--- src/rtl/int_seq_ctrl.sv ---
// int_seq_ctrl: 8051 interrupt entry/exit sequencer.
// Accepts a request at an instruction boundary, acks the encoder,
// performs the hardware LCALL (push PCL, push PCH, jump to vector)
// while stalling fetch, and pulses RTI when RETI retires.
//
// Ports:
//   CPUClock, RESET_N       clock, async active-low reset
//   INT_REQ, VECTOR         encoder request and vector index
//   INSTR_END, BLOCK        instruction retire / entry inhibit
//   RETI_EXEC               retiring instruction is RETI
//   PC, SP                  return address, current stack pointer
//   STALL, BUSY             fetch hold, sequencer not idle
//   MEM_WE/ADDR/WDATA       internal RAM push port
//   SP_LD, SP_NEXT          stack pointer update
//   PC_LD, PC_NEXT          vector jump
//   IACK, RTI               one-cycle pulses to the encoder
//   NEST_ERR                sticky nesting error (optional)
//
// Optional feature: define INT_SEQ_NEST_CHK_EN to add a nesting
// depth counter and the NEST_ERR output.

module int_seq_ctrl #(
    parameter logic [15:0] VEC_BASE   = 16'h0003,
    parameter int          VEC_STRIDE = 8
) (
    input  logic        CPUClock,
    input  logic        RESET_N,
    input  logic        INT_REQ,
    input  logic [2:0]  VECTOR,
    input  logic        INSTR_END,
    input  logic        BLOCK,
    input  logic        RETI_EXEC,
    input  logic [15:0] PC,
    input  logic [7:0]  SP,
    output logic        STALL,
    output logic        MEM_WE,
    output logic [7:0]  MEM_ADDR,
    output logic [7:0]  MEM_WDATA,
    output logic        SP_LD,
    output logic [7:0]  SP_NEXT,
    output logic        PC_LD,
    output logic [15:0] PC_NEXT,
    output logic        IACK,
    output logic        RTI,
`ifdef INT_SEQ_NEST_CHK_EN
    output logic        NEST_ERR,
`endif
    output logic        BUSY
);

    typedef enum logic [2:0] {
        S_IDLE,
        S_ACK,
        S_PUSH_L,
        S_PUSH_H,
        S_JUMP
    } state_t;

    state_t      state_q, state_d;
    logic        accept;
    logic        rti_req;
    logic        rti_d;

    logic [2:0]  vec_q;
    logic [15:0] pc_q;
    logic [7:0]  sp_q;

    logic        stall_d;
    logic        mem_we_d;
    logic [7:0]  mem_addr_d;
    logic [7:0]  mem_wdata_d;
    logic        sp_ld_d;
    logic [7:0]  sp_next_d;
    logic        pc_ld_d;
    logic [15:0] pc_next_d;
    logic        iack_d;

    logic [7:0]  sp_p1;
    logic [7:0]  sp_p2;
    logic [15:0] vec_addr;

    // Stack wraps modulo 256 with no overflow indication.
    assign sp_p1    = sp_q + 8'd1;
    assign sp_p2    = sp_q + 8'd2;
    assign vec_addr = VEC_BASE + (16'(vec_q) * 16'(VEC_STRIDE));

    assign rti_req  = INSTR_END & RETI_EXEC;

    // Next-state logic. Requests seen while busy are dropped; the
    // encoder keeps the level asserted until it is acknowledged.
    always_comb begin
        state_d = state_q;
        accept  = 1'b0;
        unique case (state_q)
            S_IDLE: begin
                if (INSTR_END && INT_REQ && !BLOCK) begin
                    accept  = 1'b1;
                    state_d = S_ACK;
                end
            end
            S_ACK:    state_d = S_PUSH_L;
            S_PUSH_L: state_d = S_PUSH_H;
            S_PUSH_H: state_d = S_JUMP;
            S_JUMP:   state_d = S_IDLE;
            default:  state_d = S_IDLE;
        endcase
    end

    // Outputs are decoded from the next state so that they appear
    // registered in the same cycle as the state they belong to.
    always_comb begin
        stall_d     = 1'b0;
        mem_we_d    = 1'b0;
        mem_addr_d  = 8'h00;
        mem_wdata_d = 8'h00;
        sp_ld_d     = 1'b0;
        sp_next_d   = 8'h00;
        pc_ld_d     = 1'b0;
        pc_next_d   = 16'h0000;
        iack_d      = 1'b0;
        unique case (state_d)
            S_IDLE: begin
            end
            S_ACK: begin
                stall_d = 1'b1;
                iack_d  = 1'b1;
            end
            S_PUSH_L: begin
                stall_d     = 1'b1;
                mem_we_d    = 1'b1;
                mem_addr_d  = sp_p1;
                mem_wdata_d = pc_q[7:0];
            end
            S_PUSH_H: begin
                stall_d     = 1'b1;
                mem_we_d    = 1'b1;
                mem_addr_d  = sp_p2;
                mem_wdata_d = pc_q[15:8];
                sp_ld_d     = 1'b1;
                sp_next_d   = sp_p2;
            end
            S_JUMP: begin
                stall_d   = 1'b1;
                pc_ld_d   = 1'b1;
                pc_next_d = vec_addr;
            end
            default: begin
            end
        endcase
    end

`ifdef INT_SEQ_NEST_CHK_EN
    logic [1:0] nest_q, nest_d;
    logic       nest_err_d;

    // Depth counter: +1 on entry (saturating at 2), -1 per RTI.
    // An RETI with nothing outstanding is swallowed and flagged.
    always_comb begin
        rti_d      = rti_req && (nest_q != 2'd0);
        nest_err_d = NEST_ERR;
        nest_d     = nest_q;
        if (rti_req && (nest_q == 2'd0))
            nest_err_d = 1'b1;
        if (accept && (nest_q == 2'd2))
            nest_err_d = 1'b1;
        if (accept && !rti_d) begin
            if (nest_q != 2'd2)
                nest_d = nest_q + 2'd1;
        end else if (rti_d && !accept) begin
            nest_d = nest_q - 2'd1;
        end
    end

    always_ff @(posedge CPUClock or negedge RESET_N) begin
        if (!RESET_N) begin
            nest_q   <= 2'd0;
            NEST_ERR <= 1'b0;
        end else begin
            nest_q   <= nest_d;
            NEST_ERR <= nest_err_d;
        end
    end
`else
    always_comb begin
        rti_d = rti_req;
    end
`endif

    always_ff @(posedge CPUClock or negedge RESET_N) begin
        if (!RESET_N) begin
            state_q   <= S_IDLE;
            vec_q     <= 3'd0;
            pc_q      <= 16'h0000;
            sp_q      <= 8'h00;
            STALL     <= 1'b0;
            MEM_WE    <= 1'b0;
            MEM_ADDR  <= 8'h00;
            MEM_WDATA <= 8'h00;
            SP_LD     <= 1'b0;
            SP_NEXT   <= 8'h00;
            PC_LD     <= 1'b0;
            PC_NEXT   <= 16'h0000;
            IACK      <= 1'b0;
            RTI       <= 1'b0;
            BUSY      <= 1'b0;
        end else begin
            state_q <= state_d;
            // The encoder drops VECTOR while IACK is high, so the
            // request context is captured on the accepting edge.
            if (accept) begin
                vec_q <= VECTOR;
                pc_q  <= PC;
                sp_q  <= SP;
            end
            STALL     <= stall_d;
            MEM_WE    <= mem_we_d;
            MEM_ADDR  <= mem_addr_d;
            MEM_WDATA <= mem_wdata_d;
            SP_LD     <= sp_ld_d;
            SP_NEXT   <= sp_next_d;
            PC_LD     <= pc_ld_d;
            PC_NEXT   <= pc_next_d;
            IACK      <= iack_d;
            RTI       <= rti_d;
            BUSY      <= (state_d != S_IDLE);
        end
    end

endmodule

--- config.mk ---
export PLATFORM = ihp-sg13g2
export DESIGN_NAME = int_seq_ctrl
export DESIGN_NICKNAME = d
export VERILOG_FILES = /design/src/rtl/int_seq_ctrl.sv
export SDC_FILE = /design/constraint.sdc
export NUM_CORES = 1
export LEC_CHECK = 0
export ABC_AREA = 1
export BUFFER_PORTS_ARGS = -buffer_cell sg13g2_buf_4
export CORE_ASPECT_RATIO = 1.5
export CORE_MARGIN = 30
export CORE_UTILIZATION = 55
export CTS_CLUSTER_DIAMETER = 100
export DETAILED_ROUTE_END_ITERATION = 16
export PLACE_DENSITY = 0.86
export SYNTH_ARGS = -nofsm -noshare
export SYNTH_HDL_FRONTEND = slang
export SYNTH_SLANG_ARGS = --single-unit
export TNS_END_PERCENT = 20
--- constraint.sdc ---
create_clock -name CPUClock -period 2.3 [get_ports CPUClock]
set_clock_uncertainty 0.05 [all_clocks]
set_input_delay 0.23 -clock CPUClock [delete_from_list [all_inputs] [get_ports CPUClock]]
set_output_delay 0.23 -clock CPUClock [all_outputs]
set_load 0.01 [all_outputs]
==> Flow_metrics.wiki <==
{| class="wikitable"
! Metric !! Value
|-
| End point of the most critical hold path || pc_q[15]$_DFFE_PN0P_
|-
| Gate count of the mapped netlist || 258
|-
| Delay of the slowest critical-path stage || 0.25 ns
|-
| Detailed Route Iter0 Violations || 119
|-
| Wire length of the first global-routing pass || 14,100 microns
|-
| Die extent in y || 172 microns
|-
| Final period utilization || 52.9%
|-
| Worst-path cell chain || nor2_2 > and3_1 > nand2_2 > buf_1 > buf_1 > nor2_1 > a21oi_1
|-
| Tap cells || 0
|-
| Leading cell types by total area after synthesis || sg13g2_dfrbpq_1, sg13g2_nand2_1, sg13g2_o21ai_1
|-
| Effective utilization at floorplan || 56.7%
|-
| DRT Pass-1 Iters || 4
|-
| Top cell types by occurrence after synthesis || sg13g2_dfrbpq_1, sg13g2_inv_1, sg13g2_nand2_1
|-
| Die Width || 135 microns
|-
| Remaining design rule violation count || 0
|-
| Final Setup Violations || 0
|-
| Skew-Pair Late Insertion Delay || 0.33 ns
|-
| Crit path DAT || 1.36 ns
|-
| ANT cells || 0
|-
| Part of the Yosys area used for sequential elements || 65.0%
|-
| Die outline area || 23,100 sq um
|-
| Post-route ant nets || 0
|-
| Clock root buffer master || sg13g2_buf_4
|-
| Number of setup buffers added after CTS || 0
|-
| Max-cap violations || 0
|-
| Worst Hold Launch || PC[15]
|-
| Total wire length after detailed routing || 9200 microns
|-
| Worst-margin pin slew || 0.389 ns
|-
| Post-route cell area || 6020 sq um
|-
| Endpoint required time on the critical path || 2.45 ns
|-
| Time the worst path needs with I/O delays and setup || 1.22 ns
|-
| Number of antenna violations at the first check in global routing || 0
|-
| Violated checks || fanout limit
|-
| Kind of critical path || flip-flop to flip-flop
|-
| Clock transition at path regs || 0.03 ns
|-
| Most frequently used cell type in the post-synthesis netlist || sg13g2_dfrbpq_1
|-
| Final Util || 74.2%
|-
| I/O Pins || 80
|-
| Final-stage net count || 387
|-
| Average instance area after synthesis || 17.8 sq um
|-
| Worst setup SP type || flip-flop
|-
| Synth warnings || 1
|-
| Cell at the slowest stage of the critical path || sg13g2_dfrbpq_1
|-
| Core Rows || 29
|-
| Vias per cell || 5.36
|-
| Max Buffers Root-to-Sink || 2
|-
| Max-fanout violation count || 1
|-
| Total negative slack for setup checks || 0 ns
|-
| Port Buf Inserts || 68
|-
| Critical path capture point type || flip-flop
|-
| Vias after detailed routing || 1,902
|-
| Critical-path maximum fanout || 8
|-
| Inserted Clock Buffers || 17
|-
| Number of distinct library cells after synthesis || 26
|-
| Worst R2R Start || PC_NEXT[1]$_DFF_PN0_
|-
| Number of gates given a new drive strength after cts || 0
|-
| Path type of the worst min-delay path || input pin to flip-flop
|-
| Overall fraction of global-route tracks in use || 5.86%
|-
| Cell type with the largest total area after synthesis || sg13g2_dfrbpq_1
|-
| Area share of the leading cell type in the synthesized netlist || 65.0%
|-
| Number of pins exceeding their max-slew limit in the final report || 0
|-
| Count of hold-fix buffers inserted at cts || 2
|-
| Post-place setup slack || 1.11 ns
|-
| Maximum achievable frequency || 821 MHz
|-
| Most repeated library cell on the critical path || sg13g2_buf_1
|-
| Via count of the first global-routing pass || 1,946
|-
| Minimum setup slack in the final design || 1.08 ns
|-
| Leakage power figure || 183 nW
|-
| Reg-to-reg setup timing slack || 1.08 ns
|-
| Pwr Density || 627 nW/um^2
|-
| Combined buffer and inverter count along the critical path || 2
|-
| Placement-stage cell area || 5580 sq um
|-
| Synthesized cell area || 4590 sq um
|-
| Register bit total from synthesis || 61
|-
| Core area || 8100 sq um
|-
| Share of layout cells above drive strength 1 || 26.5%
|-
| Register-to-Register Path Depth || 7
|-
| Endpoint of the worst register-to-register path || sp_q[4]$_DFFE_PN0P_
|-
| Global placer's final weighted congestion || 0.531
|-
| Run status || finished, violations left
|-
| Unrepaired setup endpoints after global routing || false
|-
| Family with the most delay on the worst path || simple AND/OR/NAND/NOR gates
|-
| Top flip-flop cell by instance count after synthesis || sg13g2_dfrbpq_1
|-
| Sinks on the clock net || 61
|-
| Wirelength per Cell || 25.9 microns
|-
| Final-report hold violation count || 0
|-
| Number of cells on the worst hold path || 3
|-
| Remaining global-route overflow || 0
|-
| HPWL reported at the end of detailed placement || 7050 microns
|-
| Maximum number of pins on one net before global-route repair || 17
|-
| Area Overhead vs Synth || 31.0%
|-
| Total power || 3.77 mW
|-
| Peak VDD IR || 6.14 mV
|-
| Deepest level of the CTS H-tree || 4
|-
| Relative slew slack || 84.5%
|-
| TritonCTS clock tree || built
|}
## worst min-delay path, delay by kind of cell
kind,cells,cell delay [ns]
compound gates,1,0.05
buf+inv,2,0.09
## cells by family (layout without fill, tap and decap cells)
| logic type | Yosys count | in the layout | share of synthesized area (%) |
|---|---|---|---|
| compound gates | 42 | 42 | 8.37 |
| xor+xnor | 1 | 1 | 0.316 |
| buf+inv | 62 | 149 | 9.52 |
| flops | 61 | 61 | 65.0 |
| other cells | 1 | 11 | 0.158 |
| simple gates | 91 | 91 | 16.6 |
## where the power goes
part	switching, mW	total [mW]	internal (mW)
registers	0.135	2.14	2.01
logic	0.419	0.818	0.399
clock network	0.284	0.810	0.526
total	0.838	3.77	2.93
## how the worst max path moves through the flow
stage	cells after the start	startpoint	endpoint
after floorplan	7	PC_NEXT[1]$_DFF_PN0_	sp_q[1]$_DFFE_PN0P_
after global placement	4	PC_NEXT[1]$_DFF_PN0_	MEM_WDATA[3]$_DFF_PN0_
after detailed placement	8	BLOCK	sp_q[6]$_DFFE_PN0P_
after CTS	7	PC_NEXT[1]$_DFF_PN0_	sp_q[4]$_DFFE_PN0P_
after global routing	5	PC_NEXT[1]$_DFF_PN0_	MEM_ADDR[3]$_DFF_PN0_
final	7	PC_NEXT[1]$_DFF_PN0_	sp_q[4]$_DFFE_PN0P_
## cell usage in the layout, fill, tap and decap left out, drive strengths merged
master,instances
and2,1
a21o,1
tielo,11
buf,104
dfrbpq,61
o21ai,26
dlygate4sd3,2
nor3,4
xnor2,1
a21oi,15
nand2b,5
nand4,1
nand3,13
inv,43
nor2,23
nor2b,5
or3,1
and3,1
nand2,37
## flip-flops by register name, summed over array words and instances (netlist names)
name and cells:
MEM_WDATA 8, sp_q 8, SP_NEXT 8, vec_q 3
pc_q 16, IACK 1, BUSY 1, MEM_WE 1
state_q 1, PC_NEXT 4, MEM_ADDR 8, SP_LD 1
RTI 1
## per-stage QoR
step | cells | hold WS [ns]
3_3_place_gp | 333 | 0.213
6_report | 355 | 0.0229
4_1_cts | 355 | 0.0155
5_1_grt | 355 | 0.00580
2_1_floorplan | 268 | 0.207
3_5_place_dp | 333 | 0.216
## routing by layer
layer | global-route usage, % | up-vias | wire (microns)
Metal4 | 0.181 | 0 | 382
Metal3 | 7.78 | 48 | 3460
Metal2 | 16.6 | 827 | 5350
Metal1 | - | 1027 | -
Metal5 | 0 | - | 0
## final cells by class
type	instances	area (sq um)
clock inverter	3	16.3
clock buffer	17	392
timing repair buffer	89	1160
sequential	61	2990
tie	11	79.8
inverter	40	220
fill	336	2090
multi-input combinational	134	1160
(Power assumes the default switching activity.)
